`config.mk`:
```
export PLATFORM = asap7
export DESIGN_NAME = seg_counter_display
export DESIGN_NICKNAME = d
export VERILOG_FILES = /design/src/rtl/seg_counter_display.sv
export SDC_FILE = /design/constraint.sdc
export NUM_CORES = 1
export LEC_CHECK = 0
export BUFFER_PORTS_ARGS = -buffer_cell BUFx4_ASAP7_75t_R
export CAP_MARGIN = 10
export CORE_AREA = 1.2 1.2 16.9 12.4
export CORNER = TC
export CTS_CLUSTER_SIZE = 8
export DETAILED_ROUTE_END_ITERATION = 6
export DIE_AREA = 0 0 18.1 13.6
export GPL_TIMING_DRIVEN = 0
export PLACE_DENSITY = 0.71
export SYNTH_ARGS = -nofsm -noshare
export SYNTH_HDL_FRONTEND = slang
export SYNTH_SLANG_ARGS = --single-unit
```
`constraint.sdc`:
```
# times in ps, capacitances in fF
create_clock -name sys_clk -period 400 [get_ports sys_clk]
set_clock_uncertainty 5 [all_clocks]
set_input_delay 20 -clock sys_clk [delete_from_list [all_inputs] [get_ports sys_clk]]
set_output_delay 20 -clock sys_clk [all_outputs]
set_load 10 [all_outputs]
```
`src/rtl/seg_counter_display.sv`:
```
// Multiplexed N-digit BCD counter driving common-anode seven-segment displays.
// Counts on a prescaled tick (up or down), with load, wrap pulse, leading-zero
// blanking and per-digit decimal points. sel/seg are active low.
module seg_counter_display #(
  parameter int unsigned DIGITS   = 6,
  parameter int unsigned TICK_MAX = 499_999,
  parameter int unsigned SCAN_MAX = 49_999,
  parameter bit          BLANK_LZ = 1'b1
) (
  input  logic                  sys_clk,
  input  logic                  rst_n,
  input  logic                  en,
  input  logic                  up_dn,
  input  logic                  load,
  input  logic [4*DIGITS-1:0]   load_val,
  input  logic [DIGITS-1:0]     dp_mask,
  output logic [4*DIGITS-1:0]   count_bcd,
  output logic                  wrap,
  output logic [DIGITS-1:0]     sel,
  output logic [7:0]            seg
);

  localparam int unsigned CNT_W = 4 * DIGITS;
  localparam int unsigned PRE_W = (TICK_MAX > 0) ? $clog2(TICK_MAX + 1) : 1;
  localparam int unsigned SCN_W = (SCAN_MAX > 0) ? $clog2(SCAN_MAX + 1) : 1;
  localparam int unsigned IDX_W = (DIGITS > 1) ? $clog2(DIGITS) : 1;

  logic [PRE_W-1:0]  presc_q, presc_d;
  logic [CNT_W-1:0]  count_q, count_d;
  logic              wrap_q, wrap_d;
  logic [SCN_W-1:0]  scan_q, scan_d;
  logic [IDX_W-1:0]  idx_q, idx_d;
  logic [DIGITS-1:0] sel_q, sel_d;
  logic [7:0]        seg_q, seg_d;

  logic              tick_c;
  logic [CNT_W-1:0]  step_c;
  logic              step_wrap_c;
  logic [CNT_W-1:0]  load_clamp_c;
  logic [3:0]        dig_c, nd_c;
  logic              carry_c;
  logic [DIGITS-1:0] lz_c;
  logic              zacc_c;
  logic [3:0]        cur_dig_c;
  logic              cur_dp_c;
  logic              cur_blank_c;

  // Active-low {g,f,e,d,c,b,a} pattern for one BCD digit; non-BCD codes blank.
  function automatic logic [6:0] seg7(input logic [3:0] d);
    case (d)
      4'd0:    seg7 = 7'h40;
      4'd1:    seg7 = 7'h79;
      4'd2:    seg7 = 7'h24;
      4'd3:    seg7 = 7'h30;
      4'd4:    seg7 = 7'h19;
      4'd5:    seg7 = 7'h12;
      4'd6:    seg7 = 7'h02;
      4'd7:    seg7 = 7'h78;
      4'd8:    seg7 = 7'h00;
      4'd9:    seg7 = 7'h10;
      default: seg7 = 7'h7F;
    endcase
  endfunction

  assign tick_c = en && (presc_q == PRE_W'(TICK_MAX));

  // BCD increment/decrement with ripple carry/borrow; final carry flags a wrap.
  always_comb begin
    step_c  = count_q;
    carry_c = 1'b1;
    dig_c   = 4'd0;
    nd_c    = 4'd0;
    for (int i = 0; i < int'(DIGITS); i++) begin
      dig_c = count_q[4*i +: 4];
      nd_c  = dig_c;
      if (carry_c) begin
        if (up_dn) begin
          if (dig_c >= 4'd9) nd_c = 4'd0;
          else begin nd_c = 4'(dig_c + 4'd1); carry_c = 1'b0; end
        end else begin
          if (dig_c == 4'd0) nd_c = 4'd9;
          else begin nd_c = 4'(dig_c - 4'd1); carry_c = 1'b0; end
        end
      end
      step_c[4*i +: 4] = nd_c;
    end
    step_wrap_c = carry_c;
  end

  // Clamp any non-BCD load digit to 9.
  always_comb begin
    load_clamp_c = '0;
    for (int i = 0; i < int'(DIGITS); i++) begin
      load_clamp_c[4*i +: 4] = (load_val[4*i +: 4] > 4'd9) ? 4'd9 : load_val[4*i +: 4];
    end
  end

  // Prescaler and counter next state; load overrides the tick.
  always_comb begin
    presc_d = presc_q;
    count_d = count_q;
    wrap_d  = 1'b0;
    if (load) begin
      presc_d = '0;
      count_d = load_clamp_c;
    end else if (en) begin
      presc_d = tick_c ? '0 : PRE_W'(presc_q + 1'b1);
      if (tick_c) begin
        count_d = step_c;
        wrap_d  = step_wrap_c;
      end
    end
  end

  // Free-running scan timer and digit index.
  always_comb begin
    scan_d = PRE_W > 0 ? SCN_W'(scan_q + 1'b1) : scan_q;
    idx_d  = idx_q;
    if (scan_q == SCN_W'(SCAN_MAX)) begin
      scan_d = '0;
      idx_d  = (idx_q == IDX_W'(DIGITS - 1)) ? '0 : IDX_W'(idx_q + 1'b1);
    end
  end

  // Leading-zero map: lz_c[i] set when digit i and every digit above it are 0.
  always_comb begin
    zacc_c = 1'b1;
    lz_c   = '0;
    for (int i = int'(DIGITS) - 1; i >= 0; i--) begin
      zacc_c  = zacc_c && (count_q[4*i +: 4] == 4'd0);
      lz_c[i] = zacc_c;
    end
  end

  // Select the scanned digit and build the next sel/seg pin values.
  always_comb begin
    cur_dig_c   = 4'd0;
    cur_dp_c    = 1'b0;
    cur_blank_c = 1'b0;
    for (int i = 0; i < int'(DIGITS); i++) begin
      if (idx_q == IDX_W'(i)) begin
        cur_dig_c   = count_q[4*i +: 4];
        cur_dp_c    = dp_mask[i];
        cur_blank_c = BLANK_LZ && lz_c[i] && (i != 0);
      end
    end
    sel_d = ~(DIGITS'(1) << idx_q);
    seg_d = {~cur_dp_c, cur_blank_c ? 7'h7F : seg7(cur_dig_c)};
  end

  // State and output registers.
  always_ff @(posedge sys_clk or negedge rst_n) begin
    if (!rst_n) begin
      presc_q <= '0;
      count_q <= '0;
      wrap_q  <= 1'b0;
      scan_q  <= '0;
      idx_q   <= '0;
      sel_q   <= '1;
      seg_q   <= 8'hFF;
    end else begin
      presc_q <= presc_d;
      count_q <= count_d;
      wrap_q  <= wrap_d;
      scan_q  <= scan_d;
      idx_q   <= idx_d;
      sel_q   <= sel_d;
      seg_q   <= seg_d;
    end
  end

  assign count_bcd = count_q;
  assign wrap      = wrap_q;
  assign sel       = sel_q;
  assign seg       = seg_q;

endmodule

```
`asap7_excerpts/config.mk`:
```
# Excerpt of asap7/config.mk
# A value set with ?= is a default, which the design's own settings replace.
export DONT_USE_CELLS          = *x1p*_ASAP7* *xp*_ASAP7*
export DONT_USE_CELLS          += SDF* ICG*
export MIN_ROUTING_LAYER       ?= M2
export MIN_CLK_ROUTING_LAYER   ?= M4
export MAX_ROUTING_LAYER       ?= M7
```
`asap7_excerpts/tech.lef`:
```
# Excerpt of asap7/lef/asap7_tech_1x_201209.lef
LAYER M2
  TYPE ROUTING ;
  DIRECTION HORIZONTAL ;
  WIDTH 0.018 ;
  PITCH 0.045 0.036 ;
END M2
LAYER M3
  TYPE ROUTING ;
  DIRECTION VERTICAL ;
  PITCH 0.036 ;
  WIDTH 0.018 ;
END M3
LAYER M4
  TYPE ROUTING ;
  DIRECTION HORIZONTAL ;
  PITCH 0.048 ;
  WIDTH 0.024 ;
END M4
LAYER M5
  TYPE ROUTING ;
  DIRECTION VERTICAL ;
  PITCH 0.048 ;
  WIDTH 0.024 ;
END M5
LAYER M6
  TYPE ROUTING ;
  DIRECTION HORIZONTAL ;
  PITCH 0.064 ;
  WIDTH 0.032 ;
END M6
LAYER M7
  TYPE ROUTING ;
  DIRECTION VERTICAL ;
  PITCH 0.064 ;
  WIDTH 0.032 ;
  TYPE ROUTING ;
  DIRECTION VERTICAL ;
END M7
# Excerpt of asap7/lef/asap7sc7p5t_28_R_1x_220121a.lef
SITE asap7sc7p5t
  CLASS CORE ;
  SIZE 0.054 BY 0.270 ;
END asap7sc7p5t
```
`asap7_excerpts/setRC.tcl`:
```
# Excerpt of asap7/setRC.tcl
# kohm/um and fF/um, for estimates until the routed wires are extracted.
set_layer_rc -layer M2 -resistance 4.62311E-02 -capacitance 1.84542E-01
set_layer_rc -layer M3 -resistance 3.63251E-02 -capacitance 1.53955E-01
set_layer_rc -layer M4 -resistance 2.03083E-02 -capacitance 1.89434E-01
set_layer_rc -layer M5 -resistance 1.93005E-02 -capacitance 1.71593E-01
set_layer_rc -layer M6 -resistance 1.18619E-02 -capacitance 1.76146E-01
set_layer_rc -layer M7 -resistance 1.25311E-02 -capacitance 1.47030E-01
set_wire_rc -signal -resistance 3.23151E-02 -capacitance 1.73323E-01
set_wire_rc -clock -resistance 5.13971E-02 -capacitance 1.44549E-01
```
`asap7_excerpts/cells.lib`:
```
/* An excerpt, not the whole library; the values are those that the flow read. Cells: for some kinds
   of gate, the type with the most instances after synthesis (run 1). Some cells of the worst setup
   path after synthesis (run 1) are included. Some of that path's arcs have their delay table, in
   full. All files have the units and conditions of the first. Other cells, attributes and tables
   are omitted. */
/* asap7/lib/NLDM/asap7sc7p5t_INVBUF_RVT_TT_nldm_220122.lib.gz */
library (asap7sc7p5t_INVBUF_RVT_TT_nldm_211120) {
  delay_model : table_lookup;
  capacitive_load_unit (1,ff);
  leakage_power_unit : "1pW";
  time_unit : "1ps";
  voltage_unit : "1V";
  nom_temperature : 25;
  nom_voltage : 0.7;
  operating_conditions (PVT_0P7V_25C) {
    process : 1;
    temperature : 25;
    voltage : 0.7;
  }
  cell (INVx1_ASAP7_75t_R) {
    area : 0.04374;
    leakage_power () {
      value : 51.1588;
    }
    pin (Y) {
      direction : output;
      function : "!A";
    }
    pin (A) {
      direction : input;
      capacitance : 0.619928;
    }
  }
}
/* asap7/lib/NLDM/asap7sc7p5t_SEQ_RVT_TT_nldm_220123.lib */
library (asap7sc7p5t_SEQ_RVT_TT_nldm_220123) {
  lu_table_template (delay_template_7x7) {
    variable_1 : input_net_transition;
    variable_2 : total_output_net_capacitance;
  }
  cell (DFFASRHQNx1_ASAP7_75t_R) {
    area : 0.37908;
    leakage_power () {
      value : 288.555;
    }
    pin (QN) {
      direction : output;
      function : "IQN";
      timing () {
        related_pin : "CLK";
        timing_sense : non_unate;
        timing_type : rising_edge;
        cell_fall (delay_template_7x7) {
          index_1 ("5, 10, 20, 40, 80, 160, 320");
          index_2 ("0.72, 1.44, 2.88, 5.76, 11.52, 23.04, 46.08");
          values ( \
            "52.3163, 58.133, 67.2161, 80.6453, 102.26, 141.037, 216.121", \
            "54.0278, 59.8579, 68.9454, 82.3745, 103.994, 142.767, 217.848", \
            "57.3852, 63.2169, 72.3062, 85.7377, 107.359, 146.133, 221.215", \
            "63.0432, 68.8819, 77.9739, 91.4094, 113.046, 151.79, 226.828", \
            "71.2421, 77.1001, 86.1947, 99.6339, 121.274, 160.028, 235.072", \
            "82.509, 88.3227, 97.4044, 110.844, 132.466, 171.227, 246.26", \
            "97.6352, 103.419, 112.47, 125.896, 147.549, 186.348, 261.403" \
          );
        }
      }
    }
    pin (CLK) {
      direction : input;
      capacitance : 0.462899;
    }
    pin (D) {
      direction : input;
      capacitance : 0.561679;
    }
    pin (RESETN) {
      direction : input;
      capacitance : 0.73979;
    }
    pin (SETN) {
      direction : input;
      capacitance : 1.07945;
    }
    ff (IQN,IQNN) {
      clear : "!SETN";
      clocked_on : "CLK";
      next_state : "!D";
      preset : "!RESETN";
    }
  }
}
/* asap7/lib/NLDM/asap7sc7p5t_SIMPLE_RVT_TT_nldm_211120.lib.gz */
library (asap7sc7p5t_SIMPLE_RVT_TT_nldm_211120) {
  lu_table_template (delay_template_7x7_x1) {
    variable_1 : input_net_transition;
    variable_2 : total_output_net_capacitance;
  }
  cell (AND2x2_ASAP7_75t_R) {
    area : 0.08748;
    pin (Y) {
      direction : output;
      function : "(A * B)";
      timing () {
        related_pin : "B";
        timing_sense : positive_unate;
        timing_type : combinational;
        cell_rise (delay_template_7x7_x1) {
          index_1 ("5, 10, 20, 40, 80, 160, 320");
          index_2 ("1.44, 2.88, 5.76, 11.52, 23.04, 46.08, 92.16");
          values ( \
            "19.3874, 22.9997, 29.2926, 41.028, 63.9819, 109.645, 200.823", \
            "21.042, 24.6474, 30.9179, 42.684, 65.5665, 111.298, 202.421", \
            "24.0901, 27.6689, 33.958, 45.7099, 68.6626, 114.338, 205.529", \
            "29.1856, 32.8519, 39.2134, 50.9233, 73.883, 119.549, 210.757", \
            "35.9253, 39.6315, 46.0417, 57.8838, 80.9535, 126.654, 217.862", \
            "44.7857, 48.6958, 55.1477, 66.9493, 90.0904, 136.087, 227.247", \
            "55.5272, 59.9823, 66.7524, 78.5316, 101.355, 147.208, 238.648" \
          );
        }
      }
    }
    pin (A) {
      direction : input;
      capacitance : 0.483326;
    }
    pin (B) {
      direction : input;
      capacitance : 0.526322;
    }
  }
  cell (OR3x1_ASAP7_75t_R) {
    area : 0.08748;
    leakage_power () {
      value : 98.7865;
    }
    pin (Y) {
      direction : output;
      function : "(A) + (B) + (C)";
    }
    pin (A) {
      direction : input;
      capacitance : 0.591509;
    }
    pin (B) {
      direction : input;
      capacitance : 0.553062;
    }
    pin (C) {
      direction : input;
      capacitance : 0.553348;
    }
  }
  cell (OR5x1_ASAP7_75t_R) {
    area : 0.11664;
    pin (Y) {
      direction : output;
      function : "(A) + (B) + (C) + (D) + (E)";
      timing () {
        related_pin : "D";
        timing_sense : positive_unate;
        timing_type : combinational;
        cell_fall (delay_template_7x7_x1) {
          index_1 ("5, 10, 20, 40, 80, 160, 320");
          index_2 ("0.72, 1.44, 2.88, 5.76, 11.52, 23.04, 46.08");
          values ( \
            "44.6908, 49.2115, 56.4954, 68.3549, 88.8618, 127.063, 201.907", \
            "45.8259, 50.3696, 57.6235, 69.4994, 90.048, 128.197, 203.048", \
            "47.8468, 52.3726, 59.6515, 71.5095, 92.0576, 130.219, 205.047", \
            "51.3961, 55.9351, 63.1926, 75.0521, 95.6129, 133.757, 208.621", \
            "56.8545, 61.5112, 68.937, 80.9289, 101.544, 139.736, 214.59", \
            "64.6444, 69.4907, 77.1637, 89.4684, 110.467, 149.096, 224.027", \
            "76.0607, 81.3462, 89.5397, 102.439, 123.923, 162.694, 238.036" \
          );
        }
      }
    }
    pin (A) {
      direction : input;
      capacitance : 0.516661;
    }
    pin (B) {
      direction : input;
      capacitance : 0.469667;
    }
    pin (C) {
      direction : input;
      capacitance : 0.468006;
    }
    pin (D) {
      direction : input;
      capacitance : 0.468636;
    }
    pin (E) {
      direction : input;
      capacitance : 0.505944;
    }
  }
}
```
; ---- The excerpt's cells in the synthesized netlist (run 1)
[synth_cell_usage]
columns = cell, count, area_um2
row1 = DFFASRHQNx1, 77, 29.189
row2 = INVx1, 64, 2.799
row3 = OR3x1, 57, 4.986
row4 = AND2x2, 33, 2.887
row5 = OR5x1, 8, 0.933
row6 = types not in the excerpt (38), 411, 43.507
row7 = all cells, 650, 84.302

; ---- Slew, load and delay along the worst setup path after synthesis (run 1)
; OpenSTA, ideal clock, no wires.
[synth_launch]
path_kind = reg-to-reg
launch_clk_at_ps = 0.0
[synth_path_arcs]
columns = cell, pins, edge_in_out, input_slew_ps, fanout, output_load_fF, cell_delay_ps
row1 = DFFASRHQNx1, CLK -> QN, rise -> fall, 0.0, 5, 3.58, 68.8
row2 = OR4x1, B -> Y, fall -> fall, 42.6, 7, 4.34, 59.0
row3 = OR5x1, D -> Y, fall -> fall, 38.2, 3, 2.47, 60.8
row4 = OR3x1, C -> Y, fall -> fall, 28.8, 4, 2.81, 42.1
row5 = OR3x1, C -> Y, fall -> fall, 26.1, 2, 1.55, 36.4
row6 = XOR2x2, B -> Y, fall -> rise, 18.0, 1, 0.53, 34.6
row7 = AND2x2, B -> Y, rise -> rise, 8.9, 1, 0.56, 18.5
[synth_path_end]
t_arrival_ps = 320.1
required_time_ps = 376.2
path_slack_ps = 56.2

==> results of run 1 <==
-- kinds of logic (layout without fill, tap and decap cells) --
family / after synthesis / count (layout) / synth area share [%]
AO/OA/AOI/OAI: 150 / 150 / 20.53
XOR/XNOR: 24 / 24 / 4.566
buffers and inverters: 118 / 240 / 8.509
flip-flops: 77 / 77 / 34.62
other: 1 / 77 / 0.05189
AND/OR/NAND/NOR: 280 / 280 / 31.72
-- state kept, by name, summed over array words and instances (netlist names) --
name       cells
count_bcd     24
presc_q       19
scan_q        16
seg            8
sel            6
idx_q          3
wrap           1
-- power by group through the flow --
| stage | clock (mW) | combinational [mW] | sequential, mW |
|---|---|---|---|
| 3_5_place_dp | 0 | 0.260 | 0.185 |
| 5_1_grt | 0.160 | 0.277 | 0.181 |
| 3_3_place_gp | 0 | 0.258 | 0.185 |
| 6_report | 0.151 | 0.268 | 0.180 |
| 2_1_floorplan | 0 | 0.203 | 0.185 |
| 4_1_cts | 0.154 | 0.266 | 0.180 |
-- critical path, delay by kind of cell (launching register included) --
kind / cells / cell delay (ps)
simple gates: 5 / 227
flops: 1 / 79
xor+xnor: 1 / 36
-- worst max-delay path by stage --
| stage | slack (ps) | endpoint | cells after the start |
|---|---|---|---|
| final | 36 | scan_q[15] | 6 |
| after global routing | 26 | scan_q[15] | 6 |
| after CTS | 34 | scan_q[15] | 6 |
| after detailed placement | 40 | scan_q[15] | 6 |
| after global placement | 45 | scan_q[15] | 6 |
| after floorplan | 56 | scan_q[15] | 6 |
-- stage by stage --
stage / hold WS, ps / utilization, % / power [mW] / worst slack, ps / instances
finish: -0.5047 / 60.36 / 0.5991 / 35.94 / 928
global route: 0.07041 / 60.36 / 0.6185 / 25.77 / 928
CTS: 2.004 / 60.36 / 0.6003 / 34.50 / 928
detailed placement: 47.69 / 57.79 / 0.4457 / 40.48 / 879
global placement: 47.26 / 57.79 / 0.4434 / 44.54 / 879
floorplan: -11.67 / - / 0.3880 / 56.17 / 726
-- cell usage after synthesis, types with 11 or more instances --
master        n  share of area, %
DFFASRHQNx1  77                35
INVx1        64               3.3
OR3x1        57               5.9
NAND2x1      45               4.7
AO21x1       43               4.5
AND3x1       35               3.6
AND2x2       33               3.4
BUFx2        32               2.8
OR4x1        30               3.6
OA21x2       28               3.4
AND4x1       20               2.4
OAI21x1      19               2.6
OR2x2        18               1.9
NOR2x1       15               1.6
BUFx3        14               1.5
XNOR2x2      14               2.7
AO221x1      13               2.2
AO32x1       11               1.5
-- final cells by class --
type | instances | area, µm²
clock buffers | 11 | 1.196
plain buffers | 51 | 4.199
fillers | 850 | 66.81
repair buffers | 106 | 9.856
flip-flops and latches | 77 | 29.19
clock inverters | 5 | 0.7290
inverters | 67 | 2.974
well taps | 80 | 2.333
tie cells | 77 | 3.368
multi-input cells | 454 | 47.90
-- layer usage --
layer / vias to the layer above / routed length [µm] / GRT usage, % / share of wire [%]
M3: 588 / 913 / 18.88 / 46
M4: 50 / 258 / 2.972 / 13
M2: 3921 / 777 / 24.66 / 39
M6: 0 / 7 / 0 / 0.35
M1: 2621 / - / - / -
M7: - / 0 / 0 / 0
M5: 4 / 46 / 2.167 / 2.3
-- timing repair --
| item | CTS | global route |
|---|---|---|
| hold buffers | 33 | 0 |
| setup buffers | 0 | 0 |
| setup endpoints to repair | 0 | 0 |
| endpoints found under the hold margin | 85 | 0 |
==> results.json, run 1 <==
{
  "status": "complete, but fails checks",
  "failed_checks": "hold timing",
  "ys_seq_elements": 77,
  "synthArstFlopShare_pct": 100.0,
  "grtUsageTotal_pct": 9.941,
  "dpl_cell_area_um2": 97.41,
  "p_sw_uw": 252.3,
  "end_kind": "flip-flop",
  "drt_first_pass_iters": 4,
  "power.density_nw_per_um2": 5889,
  "worstSetupStartpointType": "flip-flop",
  "final_common_cell": "BUFx4",
  "layout.nets": 878,
  "fmax_ghz": 2.747,
  "layout_common_cells": "BUFx4 (82), DFFASRHQNx1 (77), TIEHIx1 (77)",
  "leakage_nw": 76.75,
  "seq_area_frac_synth_pct": 34.62,
  "setup_viol": 0,
  "fp.dieH_um": 13.60,
  "p_int_uw": 346.8,
  "overflow": 0,
  "via_count": 7184,
  "r2r-end": "scan_q[15]",
  "rr_startpoint": "scan_q[0]",
  "max_slew_margin_pct": 30.18,
  "routedWlPerCell_um": 2.158,
  "die_x_um": 18.10,
  "final_design_area_no_fill_um2": 101.7,
  "clkPwrFrac_pct": 25.3,
  "drc": 0,
  "synth_warnings": 1,
  "start_util_pct": 50.02,
  "clk_latency_ps": 67,
  "cts-buffers-inserted": 9,
  "gp_congestion": 0.5961,
  "hpwl_mm": 1.488,
  "synth_cell_type_count": 43,
  "r2r_cells": 6,
  "cap_violations": 0,
  "required_ps": 445,
  "slew_violations": 0,
  "post-route-period-util_pct": 91.02,
  "crit_top_cell": "OR3x1",
  "hold_path_class": "in -> async",
  "grt_pass1_wl_mm": 3.164,
  "core_area_um2": 168.5,
  "drt-initial-drc-count": 200,
  "critical_path.max_fanout": 7,
  "rows": 40,
  "clkSlewWorstSetupHoldPaths_ps": 26,
  "arrival_ps": 409,
  "crit_path_max_incr_delay_ps": 79,
  "area_growth_pct": 20.68,
  "worstMarginPinSlew_ps": 223.4,
  "power_frac_seq_pct": 30.1,
  "holdWs_ps": -0.5047,
  "fin_crit_ps": 364.1,
  "drive_gt1_share_pct": 35.85,
  "cts_tree": "built",
  "comb_power_share_pct": 44.7,
  "syn_area_um2": 84.30,
  "synth_flop_cell": "DFFASRHQNx1",
  "path_cells": "OR4x1 > OR5x1 > OR3x1 > OR3x1 > XOR2x2 > AND2x2",
  "numClockSinks": 77,
  "vias_per_cell": 7.741,
  "worstSetupPathType": "reg -> reg",
  "grt_pass1_vias": 6375,
  "port_buffers": 73,
  "critPathSlowestCell": "DFFASRHQNx1",
  "clock-root-buffer": "BUFx4",
  "ios": 74,
  "cts_max_level": 3,
  "tns_ps": 0,
  "ir_drop_mv": 3.176,
  "die_area_um2": 246.2,
  "hold_violations": 1,
  "diodes": 0,
  "grt_setup_unrepaired": "no",
  "grt_start_max_net_pins": 78,
  "cts_resized": 0,
  "wl_mm": 2.003,
  "p_sw_share_pct": 42.11,
  "synth_cells": 650,
  "crit_start": "scan_q[0]",
  "synth_area_per_cell_um2": 0.1297,
  "clock_path_buffers": 2,
  "rrSetupSlack_ps": 36,
  "ant_nets": 0
}
No activity file was read; power rests on OpenSTA's default activity.
==> inputs of run 2 (changes only) <==
==> constraint.sdc (replaced) <==
# times in ps, capacitances in fF
create_clock -name sys_clk -period 350 [get_ports sys_clk]
set_clock_uncertainty 5 [all_clocks]
set_input_delay 17.5 -clock sys_clk [delete_from_list [all_inputs] [get_ports sys_clk]]
set_output_delay 17.5 -clock sys_clk [all_outputs]
set_load 10 [all_outputs]
==> results.json, run 2 (synthesized netlist as in run 1, its figures left out) <==
{
  "clock-root-buffer": "BUFx4",
  "cts_max_level": 3,
  "grt_start_max_net_pins": 77,
  "slew_violations": 0,
  "gp_congestion": 0.5961,
  "required_ps": 398,
  "critical_path.max_fanout": 7,
  "crit_start": "scan_q[2]",
  "ios": 74,
  "numClockSinks": 77,
  "area_growth_pct": 21.91,
  "drt-initial-drc-count": 208,
  "clkSlewWorstSetupHoldPaths_ps": 27,
  "grt_pass1_wl_mm": 3.188,
  "grt_pass1_vias": 6421,
  "holdWs_ps": 4.560,
  "leakage_nw": 78.58,
  "final_common_cell": "BUFx4",
  "hold_violations": 0,
  "min_from": "load_val[3]",
  "wl_mm": 2.027,
  "layout.nets": 889,
  "wl_m3_um": 923,
  "die_area_um2": 246.2,
  "drive_gt1_share_pct": 36.90,
  "cts_tree": "built",
  "routedWlPerCell_um": 2.159,
  "max_slew_margin_pct": 28.05,
  "start_util_pct": 50.02,
  "holdPathStages": 4,
  "grt_setup_unrepaired": "yes",
  "post-route-period-util_pct": 98.96,
  "clock_path_buffers": 2,
  "setup_viol": 0,
  "ant_nets": 0,
  "vias_per_cell": 7.757,
  "hold_path_class": "in -> reg",
  "diodes": 0,
  "cts-buffers-inserted": 9,
  "end_kind": "flip-flop",
  "rr_startpoint": "scan_q[2]",
  "port_buffers": 73,
  "hpwl_mm": 1.488,
  "largest_reg_flops": 24,
  "worstSetupPathType": "reg -> reg",
  "fmax_ghz": 2.887,
  "top_layer": "M5",
  "fp.dieH_um": 13.60,
  "tns_ps": 0,
  "die_x_um": 18.10,
  "fin_crit_ps": 346.4,
  "drt_first_pass_iters": 4,
  "core_area_um2": 168.5,
  "status": "complete, no violations",
  "rows": 40,
  "drc": 0,
  "power.density_nw_per_um2": 6680,
  "ir_drop_mv": 3.626,
  "m4_length_um": 267,
  "arrival_ps": 395,
  "worstMarginPinSlew_ps": 230.3,
  "min_to": "count_bcd[3]",
  "rrSetupSlack_ps": 4,
  "worstSetupStartpointType": "flip-flop",
  "via_count": 7284,
  "overflow": 0,
  "r2r-end": "scan_q[15]",
  "r2r_cells": 6,
  "layout_common_cells": "BUFx4 (82), DFFASRHQNx1 (77), TIEHIx1 (77)",
  "wl_m2_um": 787,
  "clk_latency_ps": 67,
  "grtUsageTotal_pct": 10.02,
  "cap_violations": 0
}
## run 2: area by class of cell
class | count | area [µm²]
tie cells | 77 | 3.368
flip-flops and latches | 77 | 29.19
fillers | 851 | 65.77
multi-input cells | 454 | 48.03
repair buffers | 117 | 10.76
clock inverters | 5 | 0.7290
clock buffers | 11 | 1.196
well taps | 80 | 2.333
plain buffers | 51 | 4.199
inverters | 67 | 2.974
## run 2: timing repair
item | in CTS | in global routing
pin swaps | 1 | 0
gates resized for setup | 1 | 2
hold endpoints to repair | 88 | 2
endpoints found under the setup margin | 3 | 4
hold buffers | 35 | 2
setup buffers | 5 | 2
## run 2: layer usage
| layer | vias to the layer above | track usage (%) |
|---|---|---|
| M6 | 0 | 0 |
| M1 | 2643 | - |
| M4 | 60 | 2.956 |
| M7 | - | 0 |
| M5 | 0 | 2.234 |
| M2 | 3997 | 24.91 |
| M3 | 584 | 18.98 |
## run 2: worst max path at each step
stage,to,cells after the start
floorplan,scan_q[15],6
global placement,scan_q[15],6
detailed placement,scan_q[15],6
CTS,scan_q[15],6
global route,scan_q[15],6
finish,scan_q[15],6
## run 2: power by group
group	switching, mW	total [mW]	internal [mW]
Combinational	0.180	0.307	0.128
Sequential	0.00619	0.206	0.199
Clock	0.103	0.174	0.0703
Total	0.289	0.687	0.397
## run 2: through the flow
step / power, mW / area [µm²] / setup slack (ps) / std cells / utilization [%]
after detailed placement: 0.5094 / 97.41 / -9.517 / 879 / 57.79
final: 0.6866 / 102.8 / 3.644 / 939 / 60.98
after global placement: 0.5068 / 97.41 / -5.463 / 879 / 57.79
after CTS: 0.6864 / 102.3 / -0.3604 / 935 / 60.72
after floorplan: 0.4434 / 87.63 / 6.167 / 726 / -
after global routing: 0.7081 / 102.8 / -4.639 / 939 / 60.98
## run 2: worst max-delay path, stage by stage (launching register included)
cell	delay, ps
DFFASRHQNx1	70
OR4x2	58
OR5x1	62
OR3x1	44
OR3x1	38
XOR2x2	36
AND2x2	19
==> inputs of run 3 (changes only) <==
--- a/config.mk
+++ b/config.mk
@@ -9,6 +9,7 @@
 export CAP_MARGIN = 10
 export CORE_AREA = 1.2 1.2 16.9 12.4
 export CORNER = TC
+export CTS_BUF_LIST = BUFx4_ASAP7_75t_R BUFx8_ASAP7_75t_R
 export CTS_CLUSTER_SIZE = 8
 export DETAILED_ROUTE_END_ITERATION = 6
 export DIE_AREA = 0 0 18.1 13.6
==> results.json, run 3 (synthesized netlist as in run 1, its figures left out) <==
{
  "clock-root-buffer": "BUFx4",
  "die_area_um2": 246.2,
  "critical_path.max_fanout": 7,
  "fillers": 849,
  "worstMarginPinSlew_ps": 210.0,
  "numClockSinks": 77,
  "crit_path_max_incr_delay_ps": 70,
  "grt_setup_unrepaired": "yes",
  "p_sw_uw": 289.1,
  "clock_path_buffers": 2,
  "final_util_pct": 60.87,
  "die_x_um": 18.10,
  "clkPwrFrac_pct": 24.3,
  "holdPathStages": 5,
  "r2r_cells": 6,
  "grt_start_max_net_pins": 75,
  "slew_violations": 0,
  "hpwl_mm": 1.488,
  "layout_common_cells": "BUFx4 (83), DFFASRHQNx1 (77), TIEHIx1 (77)",
  "ir_drop_mv": 3.629,
  "drc": 0,
  "vias_per_cell": 7.701,
  "crit_start": "scan_q[2]",
  "end_kind": "flip-flop",
  "clk_latency_ps": 67,
  "drt-initial-drc-count": 173,
  "min_from": "load_val[14]",
  "cts_tree": "built",
  "gp_congestion": 0.5961,
  "critPathSlowestCell": "DFFASRHQNx1",
  "final_design_area_no_fill_um2": 102.6,
  "via_count": 7224,
  "fp.dieH_um": 13.60,
  "grt_pass1_wl_mm": 3.188,
  "cts-buffers-inserted": 9,
  "required_ps": 398,
  "layout.nets": 888,
  "grt_pass1_vias": 6420,
  "start_util_pct": 50.02,
  "p_int_uw": 388.1,
  "ant_nets": 0,
  "hold_violations": 0,
  "core_area_um2": 168.5,
  "dp_cells": 879,
  "ios": 74,
  "diodes": 0,
  "p_sw_share_pct": 42.69,
  "leakage_nw": 78.36,
  "rows": 40,
  "max_slew_margin_pct": 34.38,
  "comb_power_share_pct": 45.3,
  "overflow": 0,
  "fmax_ghz": 2.888,
  "arrival_ps": 394,
  "hold_path_class": "in -> reg",
  "status": "complete, no violations",
  "wl_mm": 2.029,
  "holdWs_ps": 2.438,
  "worstSetupPathType": "reg -> reg",
  "worstSetupStartpointType": "flip-flop",
  "power.density_nw_per_um2": 6602,
  "setup_viol": 0,
  "fin_cells": 938,
  "port_buffers": 73,
  "rr_startpoint": "scan_q[2]",
  "path_cells": "OR4x2 > OR5x1 > OR3x1 > OR3x1 > XOR2x2 > AND2x2",
  "grtUsageTotal_pct": 10.01,
  "power_frac_seq_pct": 30.4,
  "cap_violations": 0,
  "fin_crit_ps": 346.3,
  "dpl_cell_area_um2": 97.41,
  "drive_gt1_share_pct": 36.95,
  "routedWlPerCell_um": 2.163,
  "crit_top_cell": "OR3x1",
  "area_growth_pct": 21.70,
  "cts_max_level": 3,
  "drt_first_pass_iters": 4,
  "final_common_cell": "BUFx4",
  "largest_reg_flops": 24,
  "post-route-period-util_pct": 98.94,
  "clkSlewWorstSetupHoldPaths_ps": 27
}
-- run 3: changes by cell type in the layout (fill, tap and decap cells not counted), sizes merged --
cell,delta
INV,+1
BUF,-2
-- run 3: through the flow --
stage	setup TNS [ps]	total power, mW	setup slack [ps]
3_3_place_gp	-6.707	0.5068	-5.463
5_1_grt	-4.639	0.6991	-4.639
3_5_place_dp	-11.03	0.5094	-9.517
2_1_floorplan	0	0.4434	6.167
4_1_cts	-0.3604	0.6774	-0.3604
6_report	0	0.6773	3.710
-- run 3: worst max-delay path, delay by kind of cell (launching register included) --
| family | cells | cell delay, ps |
|---|---|---|
| and+or+nand+nor | 5 | 220 |
| DFF | 1 | 70 |
| xor gates and xnor gates | 1 | 36 |
-- run 3: layer usage --
metal	wire length (µm)	share of wire (%)	global-route usage [%]
M5	48	2.4	2.150
M7	0	0	0
M2	783	39	24.82
M4	268	13	2.924
M6	0	0	0
M3	928	46	19.08
-- run 3: path summary, 6_finish.rpt --
check	end	slack [ps]
min reg2reg	sel[0]	62
min	count_bcd[14]	2
max reg2reg	scan_q[15]	4
max	scan_q[15]	4
max in group asynchronous	sel[0]	238
min in group asynchronous	count_bcd[11]	15
-- run 3: layout make-up --
type                    instances  area (µm²)  share of cell area, %
clock inverters                 6      0.7873                 0.7674
flip-flops and latches         77       29.19                  28.45
well taps                      80       2.333                  2.274
clock buffers                  10       1.021                 0.9947
repair buffers                116       10.69                  10.42
inverters                      67       2.974                  2.899
tie cells                      77       3.368                  3.283
multi-input cells             454       48.04                  46.82
plain buffers                  51       4.199                  4.093
-- run 3: power by group through the flow --
stage / Sequential (mW) / Combinational, mW / Clock [mW]
finish: 0.206 / 0.307 / 0.165
global route: 0.206 / 0.318 / 0.174
CTS: 0.206 / 0.305 / 0.167
detailed placement: 0.212 / 0.297 / 0
global placement: 0.212 / 0.295 / 0
floorplan: 0.211 / 0.232 / 0
-- run 3: repair_timing --
| item | 4_1_cts | 5_1_grt |
|---|---|---|
| setup buffers | 5 | 2 |
| pin swaps | 1 | 0 |
| endpoints found under the hold margin | 88 | 2 |
| endpoints found under the setup margin | 3 | 4 |
| cloned | 0 | 0 |
| gates resized for setup | 1 | 3 |
| hold buffers | 34 | 2 |
